`src/rtl/sos_cascade_sequencer_pkg.sv`:
```
// sos_cascade_sequencer_pkg: coefficient indices, FSM encoding and sizing helpers shared by the cascade sequencer
package sos_cascade_sequencer_pkg;
  localparam int COEF_B0   = 0;
  localparam int COEF_B1   = 1;
  localparam int COEF_B2   = 2;
  localparam int COEF_A1   = 3;
  localparam int COEF_A2   = 4;
  localparam int COEF_GAIN = 5;
  localparam int NUM_COEFS = 6;
  typedef enum logic [1:0] {S_IDLE, S_START, S_WAIT, S_OUT} state_t;
  function automatic int stage_w(int n);
    return (n > 1) ? $clog2(n) : 1;
  endfunction
  function automatic logic [31:0] coef_one(int w);
    return 32'd1 << (w - 2);
  endfunction
endpackage

```
`src/rtl/sos_coef_bank.sv`:
```
// sos_coef_bank: per-stage biquad coefficient register file, reset to pass-through
// ports: clk/reset (async active-low); we/wr_stage/wr_idx/wr_data write port; rd_stage -> rd_coefs (combinational)
module sos_coef_bank import sos_cascade_sequencer_pkg::*; #(
  parameter int COEF_SIZE  = 20,
  parameter int NUM_STAGES = 4,
  parameter int STAGE_W    = stage_w(NUM_STAGES)
) (
  input  logic                                clk,
  input  logic                                reset,
  input  logic                                we,
  input  logic [STAGE_W-1:0]                  wr_stage,
  input  logic [2:0]                          wr_idx,
  input  logic [COEF_SIZE-1:0]                wr_data,
  input  logic [STAGE_W-1:0]                  rd_stage,
  output logic [NUM_COEFS-1:0][COEF_SIZE-1:0] rd_coefs
);
  localparam logic [COEF_SIZE-1:0] ONE = COEF_SIZE'(coef_one(COEF_SIZE));
  localparam logic [NUM_COEFS-1:0][COEF_SIZE-1:0] PASS = {ONE, {(4*COEF_SIZE){1'b0}}, ONE};
  logic [NUM_COEFS-1:0][COEF_SIZE-1:0] bank [NUM_STAGES];
  logic hit;
  // out-of-range index or stage drops the write silently
  assign hit = we && int'(wr_idx) < NUM_COEFS && int'(wr_stage) < NUM_STAGES;
  always_ff @(posedge clk or negedge reset)
    if (!reset)
      for (int s = 0; s < NUM_STAGES; s++) bank[s] <= PASS;
    else if (hit)
      bank[wr_stage][wr_idx] <= wr_data;
  assign rd_coefs = bank[rd_stage];
endmodule

```
`src/rtl/sos_cascade_sequencer.sv`:
```
// sos_cascade_sequencer: runs one shared biquad datapath through NUM_STAGES sections per sample
// ports: sample path (data_in, sample_trig -> data_out, data_valid), status (busy, overrun, timeout_err, err_clr),
//        config (cfg_we, cfg_ready, cfg_addr={stage,idx}, cfg_data), datapath (dp_start, dp_stage, dp_data_in, dp_* coefs, dp_done, dp_data_out)
module sos_cascade_sequencer import sos_cascade_sequencer_pkg::*; #(
  parameter int COEF_SIZE  = 20,
  parameter int DATA_SIZE  = 24,
  parameter int NUM_STAGES = 4,
  parameter int TIMEOUT    = 255,
  localparam int STAGE_W   = stage_w(NUM_STAGES)
) (
  input  logic                 clk,
  input  logic                 reset,
  input  logic [DATA_SIZE-1:0] data_in,
  input  logic                 sample_trig,
  output logic [DATA_SIZE-1:0] data_out,
  output logic                 data_valid,
  output logic                 busy,
  output logic                 overrun,
  output logic                 timeout_err,
  input  logic                 err_clr,
  input  logic                 cfg_we,
  output logic                 cfg_ready,
  input  logic [STAGE_W+2:0]   cfg_addr,
  input  logic [COEF_SIZE-1:0] cfg_data,
  output logic                 dp_start,
  output logic [STAGE_W-1:0]   dp_stage,
  output logic [DATA_SIZE-1:0] dp_data_in,
  output logic [COEF_SIZE-1:0] dp_b0,
  output logic [COEF_SIZE-1:0] dp_b1,
  output logic [COEF_SIZE-1:0] dp_b2,
  output logic [COEF_SIZE-1:0] dp_a1,
  output logic [COEF_SIZE-1:0] dp_a2,
  output logic [COEF_SIZE-1:0] dp_gain,
  input  logic                 dp_done,
  input  logic [DATA_SIZE-1:0] dp_data_out
);
  localparam int CNT_W = $clog2(TIMEOUT + 1);
  state_t state, state_next;
  logic [DATA_SIZE-1:0] work;
  logic [STAGE_W-1:0] stage;
  logic [CNT_W-1:0] cnt;
  logic last, cnt_hit;
  logic [NUM_COEFS-1:0][COEF_SIZE-1:0] coefs;
  assign last       = stage == STAGE_W'(NUM_STAGES - 1);
  assign cnt_hit    = cnt == CNT_W'(TIMEOUT - 1);
  assign cfg_ready  = state == S_IDLE;
  assign busy       = !cfg_ready;
  assign data_valid = state == S_OUT;
  assign dp_stage   = stage;
  assign dp_b0      = coefs[COEF_B0];
  assign dp_b1      = coefs[COEF_B1];
  assign dp_b2      = coefs[COEF_B2];
  assign dp_a1      = coefs[COEF_A1];
  assign dp_a2      = coefs[COEF_A2];
  assign dp_gain    = coefs[COEF_GAIN];
  sos_coef_bank #(.COEF_SIZE(COEF_SIZE), .NUM_STAGES(NUM_STAGES), .STAGE_W(STAGE_W)) u_bank (
    .clk      (clk),
    .reset    (reset),
    .we       (cfg_we && cfg_ready),
    .wr_stage (cfg_addr[STAGE_W+2:3]),
    .wr_idx   (cfg_addr[2:0]),
    .wr_data  (cfg_data),
    .rd_stage (stage),
    .rd_coefs (coefs)
  );
  always_ff @(posedge clk or negedge reset)
    if (!reset) state <= S_IDLE;
    else        state <= state_next;
  always_comb begin
    state_next = state;
    case (state)
      S_IDLE:  state_next = sample_trig ? S_START : S_IDLE;
      S_START: state_next = S_WAIT;
      S_WAIT:  state_next = dp_done ? (last ? S_OUT : S_START) : (cnt_hit ? S_IDLE : S_WAIT);
      default: state_next = S_IDLE;
    endcase
  end
  // dp_start is registered, so it rises with the first WAIT cycle and dp_stage/dp_data_in are already stable
  always_ff @(posedge clk or negedge reset)
    if (!reset) begin
      work        <= '0;
      stage       <= '0;
      cnt         <= '0;
      dp_start    <= 1'b0;
      dp_data_in  <= '0;
      data_out    <= '0;
      overrun     <= 1'b0;
      timeout_err <= 1'b0;
    end else begin
      dp_start <= state == S_START;
      if (state == S_IDLE && sample_trig) begin
        work  <= data_in;
        stage <= '0;
      end
      if (state == S_START) begin
        dp_data_in <= work;
        cnt        <= '0;
      end
      if (state == S_WAIT) begin
        if (dp_done) begin
          work <= dp_data_out;
          if (last) data_out <= dp_data_out;
          else      stage <= stage + STAGE_W'(1);
        end else cnt <= cnt + CNT_W'(1);
      end
      overrun     <= (sample_trig && busy) || (overrun && !err_clr);
      timeout_err <= (state == S_WAIT && !dp_done && cnt_hit) || (timeout_err && !err_clr);
    end
endmodule

```
`config.mk`:
```
export PLATFORM = ihp-sg13g2
export DESIGN_NAME = sos_cascade_sequencer
export DESIGN_NICKNAME = d
export VERILOG_FILES = /design/src/rtl/sos_cascade_sequencer_pkg.sv /design/src/rtl/sos_coef_bank.sv /design/src/rtl/sos_cascade_sequencer.sv
export SDC_FILE = /design/constraint.sdc
export NUM_CORES = 1
export LEC_CHECK = 0
export BUFFER_PORTS_ARGS = -buffer_cell sg13g2_buf_4
export CAP_MARGIN = 10
export CORE_ASPECT_RATIO = 0.8
export CORE_MARGIN = 22
export CORE_UTILIZATION = 50
export CTS_CLUSTER_DIAMETER = 100
export DETAILED_ROUTE_END_ITERATION = 8
export GPL_TIMING_DRIVEN = 0
export PLACE_DENSITY = 0.74
export SLEW_MARGIN = 25
export SYNTH_ARGS = -nofsm -noshare
export SYNTH_HDL_FRONTEND = slang
export SYNTH_SLANG_ARGS = --single-unit
```
`constraint.sdc`:
```
create_clock -name clk -period 1.2 [get_ports clk]
set_clock_uncertainty 0.1 [all_clocks]
set_input_delay 0.06 -clock clk [delete_from_list [all_inputs] [get_ports clk]]
set_output_delay 0.06 -clock clk [all_outputs]
set_load 0.05 [all_outputs]
```
== Word-level counts from Yosys, hierarchy flattened ==
Index checks and enable logic that the tools add are counted.

* Output and inout bits: 176
* Word-level logic and storage cells: 88
* Register bits after elaboration: 567

* Equality and inequality tests: 5
* Bitwise logic cells: 2
* Reductions and logical operators: 17
* Magnitude comparators: 6
* Add/subtract/negate cells: 2
* Muxes and demuxes: 23

{| class="wikitable"
|+ Operator list
! cell !! count
|-
| $bwmux 480 || 1
|-
| $mux 120 || 3
|-
| $bmux 120 s2 || 1
|-
| $demux 120 s2 || 1
|-
| $mux 24 || 3
|-
| $demux 20 s3 || 1
|-
| $mux 8 || 3
|-
| $mux 20 || 1
|-
| $mux 2 || 7
|-
| $logic_and 1x1->1 || 10
|-
| $add 8x1->8 const B || 1
|-
| $eq 8x8->1 const B || 1
|-
| $eq 2x2->1 const B || 3
|-
| $ge 3x3->1 const B || 2
|-
| $not 2->3 || 2
|-
| $pmux 2 s3 || 1
|-
| $lt 3x4->1 const B || 1
|-
| $ge 3x1->1 const B || 1
|-
| $logic_not 1->1 || 3
|-
| $lt 3x1->1 const B || 1
|-
| $lt 3x3->1 const B || 1
|-
| $reduce_and 3->1 || 1
|-
| $add 2x1->2 const B || 1
|-
| $eq 2x1->1 const B || 1
|-
| other kinds (3) || 4
|}

== Depth between registers and ports, before layout ==
* Word-level depth: 7
* Gate-level depth with buffers: 8
* Mapped depth without buffers: 4

== Modules after synthesis ==
A second synthesis with hierarchy kept.

* Cell total of the unflattened synthesis: 1530
* Area, all modules: 46281.7 um^2

{| class="wikitable"
|+ By module, submodules not included
! module !! instances !! area each (um^2) !! cells each !! seq. area each (um^2)
|-
| sos_coef_bank || 1 || 39581.1 || 1276 || 23514.6
|-
| sos_cascade_sequencer || 1 || 6700.6 || 254 || 4262.0
|}

== Least setup slack after synthesis ==
No wires, ideal clock.

* Path type: reg-to-output
* From: register stage[0] (netlist: dp_stage[0])
* To: output dp_b2[10]
* Stages on the path, launching flop included: 4
* Slack: -0.223 ns
* Data required time: 1.040 ns
* Arrival: 1.263 ns
* Path buffers: 2
* Path through: dfrbpq_1 buf_2 buf_1 mux4_1

* Cells in the longest elaborated chain, start to end: 4

{| class="wikitable"
|+ Ends and longest elaborated chain
! item !! line !! RTL
|-
| start, declared || sos_cascade_sequencer.sv:40 || <nowiki>logic [STAGE_W-1:0] stage;</nowiki>
|-
| start signal, assigned || sos_cascade_sequencer.sv:103 || <nowiki>else stage <= stage + STAGE_W'(1);</nowiki>
|-
| $not 2->3 (not written as such) || sos_coef_bank.sv:28 || <nowiki>assign rd_coefs = bank[rd_stage];</nowiki>
|-
| $bmux 120 s2 || sos_coef_bank.sv:28 ||
|-
| $mux 120 (not written as such) (2 in series) || sos_coef_bank.sv:28 ||
|-
| end, declared || sos_cascade_sequencer.sv:30 || <nowiki>output logic [COEF_SIZE-1:0] dp_b2,</nowiki>
|}

No other way between the ends. The select of a mux whose other input is x is not followed.

== Final worst setup path ==
* From: register state[1]
* To: register work[6]

* Cells in the longest elaborated chain, start to end: 5
* Elaborated cells between the ends (all ways): 6
* Classes of those cells: eq/ne: 1; mux: 3; reduce/logical: 2

{| class="wikitable"
|+ Ends and longest elaborated chain
! item !! line !! RTL
|-
| start, declared || sos_cascade_sequencer.sv:38 || <nowiki>state_t state, state_next;</nowiki>
|-
| start signal, assigned || sos_cascade_sequencer.sv:68 || <nowiki>else state <= state_next;</nowiki>
|-
| $logic_not 2->1 || sos_cascade_sequencer.sv:91 || <nowiki>if (state == S_IDLE && sample_trig) begin</nowiki>
|-
| $logic_and 1x1->1 || sos_cascade_sequencer.sv:91 ||
|-
| $mux 24 || sos_cascade_sequencer.sv:91 ||
|-
| $mux 24 || sos_cascade_sequencer.sv:100 || <nowiki>if (dp_done) begin</nowiki>
|-
| $mux 24 (*) || sos_cascade_sequencer.sv:99 || <nowiki>if (state == S_WAIT) begin</nowiki>
|-
| end signal, assigned || sos_cascade_sequencer.sv:92 || <nowiki>work <= data_in;</nowiki>
|-
| end signal, assigned || sos_cascade_sequencer.sv:101 || <nowiki>work <= dp_data_out;</nowiki>
|-
| end, declared || sos_cascade_sequencer.sv:39 || <nowiki>logic [DATA_SIZE-1:0] work;</nowiki>
|}

Every way passes the cells marked *; elsewhere a longest branch is shown, timed or not.
A chain may end at the register's enable or synchronous reset.

==> metrics.txt <==
row cnt 71; Core ar. 90900 um2; top-area cell type share of the netlist area 60.4%; diode count 0; Placed Instances 2018; Highest Signal Layer Metal5; Leak Pwr 2520 nW; fin crit period roughly 1.5 ns; Tcrit/Tclk final 126%; CTS tree done; CTS H-tree lvls 4; Port Buffers 231; Skew-Pair Late Insertion Delay 0.34 ns; dominant cell type by area after synthesis dfrbpq_1; Final Core Density between 60% and 70%; Cells after Synth 1557; setup TNS -148.21 ns; Post-DP Area 51100 um2; Iteration-0 DRC Markers 906; Longest Clk Path Bufs 3; switch share between 20% and 30%; total of max-cap violations 0; clock sinks 567; Setup WS post-layout -0.310 ns; drc violations 0; WHS just under 0.1 ns; total chip power 79.5 mW; initial antenna violation count 0; Hold Fails Final Rpt 0; Slew Viols, Final 0; clock share of power 22.3%; WP data required 1.32 ns; Layout Nets 2374; die boundary height 315 um; pre-CTS setup slack -0.803 ns; Max-slew headroom 88.1%; crit path DAT 1.63 ns; share of layout cells above drive strength 1 27.1%; Post-Syn Nets between 1.5k and 2k; startpoint types register; routed wl Metal4 2.67 mm; internal power 59.8 mW; final count of negative-setup-slack endpoints a little over 700; largest net degree at the start of global routing 17; violated checks fanout limit, setup timing; Layout Area Growth over Synthesis 37.6%; Die Wd 383 um; measured slew at the worst slew-check pin 0.299 ns; Reg clk slew, reported paths 0.03 ns; Initial Utilization between 50% and 60%; Seq/Total Area, Yosys 60.4%; f_max 662 MHz; P_sw 19.6 mW; # Taps 0; most common cell in the synthesized netlist mux2_1; Overflow after GRT 0; Routed WL per cell a little under 50 um; Filler cells around 3.3k; PwrDens 1260 nW/um2; Multi-input gate area 16000 um2; routed length on Metal3 just under 50 mm; Post-Syn Area 46000 um2; Post-Route WL 113 mm; Placer Congestion 0.550; remaining antenna violation count 0; num ports around 260; register area 27800 um2; Final Cell Area 63300 um2; GRT Total Usage between 10% and 20%; Metal2 wire length 61.1 mm; synthesis-stage register bit count 567; worst hold path type in2reg; via density per instance slightly above 7; vias in the first global route 17.6k; DP Wirelength between 80 and 90 mm; CP Max Fanout 8; RSZ-0062 raised after global routing yes; sequential share of power 45.6%; main flop type after synthesis dfrbpq_1; Avg Synthesized Cell Area 29.5 um2; die area around 120000 um2; Finished Layout Cells 2303; status finished, violations left; Num CTS Buffers 88; via count 16.4k; Syn. warnings 1; Pre-Repair DR Iteration Count 4; kind of end point of the critical path register; most frequent cells after synthesis 574 x mux2_1, 567 x dfrbpq_1, 120 x mux4_1; max-fanout violation count 1; Root Driver buf_16; Crit Path Class reg2reg; first-pass GRT wire length 155 mm; Combinational Power Share 32.1%; top cells by area, synth dfrbpq_1 60%, mux2_1 23%, mux4_1 9.9%, buf_8 2.0%, buf_1 1.3%; Netlist cell types 27; worst vdd ir 0.0322 V
timing repair:
item	4_1_cts	5_1_grt
endpoints found under the setup margin	716	725
hold endpoints to repair	133	0
pin swaps	17	16
setup buffers	75	57
hold buffers	71	0
resized for setup	416	175
power groups by stage:
| stage | registers, mW | clock network, mW | logic [mW] |
|---|---|---|---|
| after detailed placement | 36.2 | 0 | 20.6 |
| after global placement | 36.2 | 0 | 19.9 |
| after CTS | 36.0 | 17.5 | 24.2 |
| after global routing | 36.6 | 18.3 | 26.5 |
| after floorplan | 36.8 | 0 | 12.4 |
| final | 36.2 | 17.7 | 25.5 |
state kept, by name, indices dropped and copies added, names as in the netlist:
name and count:
timeout_err 1, cnt 8, overrun 1, dp_stage 2, data_out 24, dp_start 1
dp_data_in 24, u_bank.bank 480, state 2, work 24
routing by layer:
layer	global-route usage (%)	vias to the layer above
Metal5	0	-
Metal3	18.6	302
Metal2	28.3	8289
Metal1	-	7758
Metal4	0.170	2
layout by cell type (no fill, tap or decap), types with 2 or more instances in the layout:
master	n
mux4_1	120
dfrbpq_2	3
inv_1	12
nand4_1	4
nand2b_1	6
or2_1	3
buf_8	166
o21ai_1	16
and2_1	2
nor2_1	7
xnor2_1	2
buf_4	209
nor2b_1	6
inv_4	2
nor2_2	13
dlygate4sd3_1	71
nor3_1	3
buf_1	255
mux2_1	574
buf_16	205
dfrbpq_1	564
nand3_1	11
nand2_1	16
buf_2	18
nand3b_1	4
a21oi_1	2
nand2_2	2
logic make-up (layout without fill, tap and decap cells):
kind of cell           after synthesis  in the layout  share of synthesized area, %
buffers and inverters              192            938                          4.87
multiplexers                       694            694                          32.6
AND/OR/NAND/NOR                     83             83                          1.69
AO/OA/AOI/OAI                       19             19                         0.383
flip-flops                         567            567                          60.4
XOR/XNOR                             2              2                        0.0631
final timing paths:
path,start,to,slack (ns),depth (start not counted)
hold reg to reg,u_bank.bank[378]$_DFFE_PN1P_,u_bank.bank[378]$_DFFE_PN1P_,0.19,2
setup reg to reg,state[1]$_DFF_PN0_,work[6]$_DFF_PN0_,-0.31,13
hold / removal,cfg_addr[4],u_bank.bank[18]$_DFFE_PN1P_,0.1,5
min in group asynchronous,reset,u_bank.bank[70]$_DFFE_PN0P_,0.23,3
max in group asynchronous,reset,u_bank.bank[345]$_DFFE_PN0P_,-0.07,6
setup / recovery,state[1]$_DFF_PN0_,work[6]$_DFF_PN0_,-0.31,13
worst max-delay path: stages (launching register included):
cell      delay, ns
dfrbpq_2       0.19
buf_8          0.08
buf_16         0.07
buf_8          0.07
buf_8          0.07
buf_16         0.07
nand3b_1       0.04
buf_4          0.11
buf_16         0.08
buf_8          0.07
buf_16         0.06
buf_16         0.07
mux2_1         0.18
mux2_1         0.14
area by class of cell:
| class | count | area share, % |
|---|---|---|
| buffer | 166 | 4.69 |
| clock buffer | 97 | 6.95 |
| timing repair buffer | 661 | 19.0 |
| multi-input combinational | 798 | 25.3 |
| clock inverter | 1 | 0.00860 |
| sequential | 567 | 43.9 |
| inverter | 13 | 0.129 |
(Power assumes the default switching activity.)
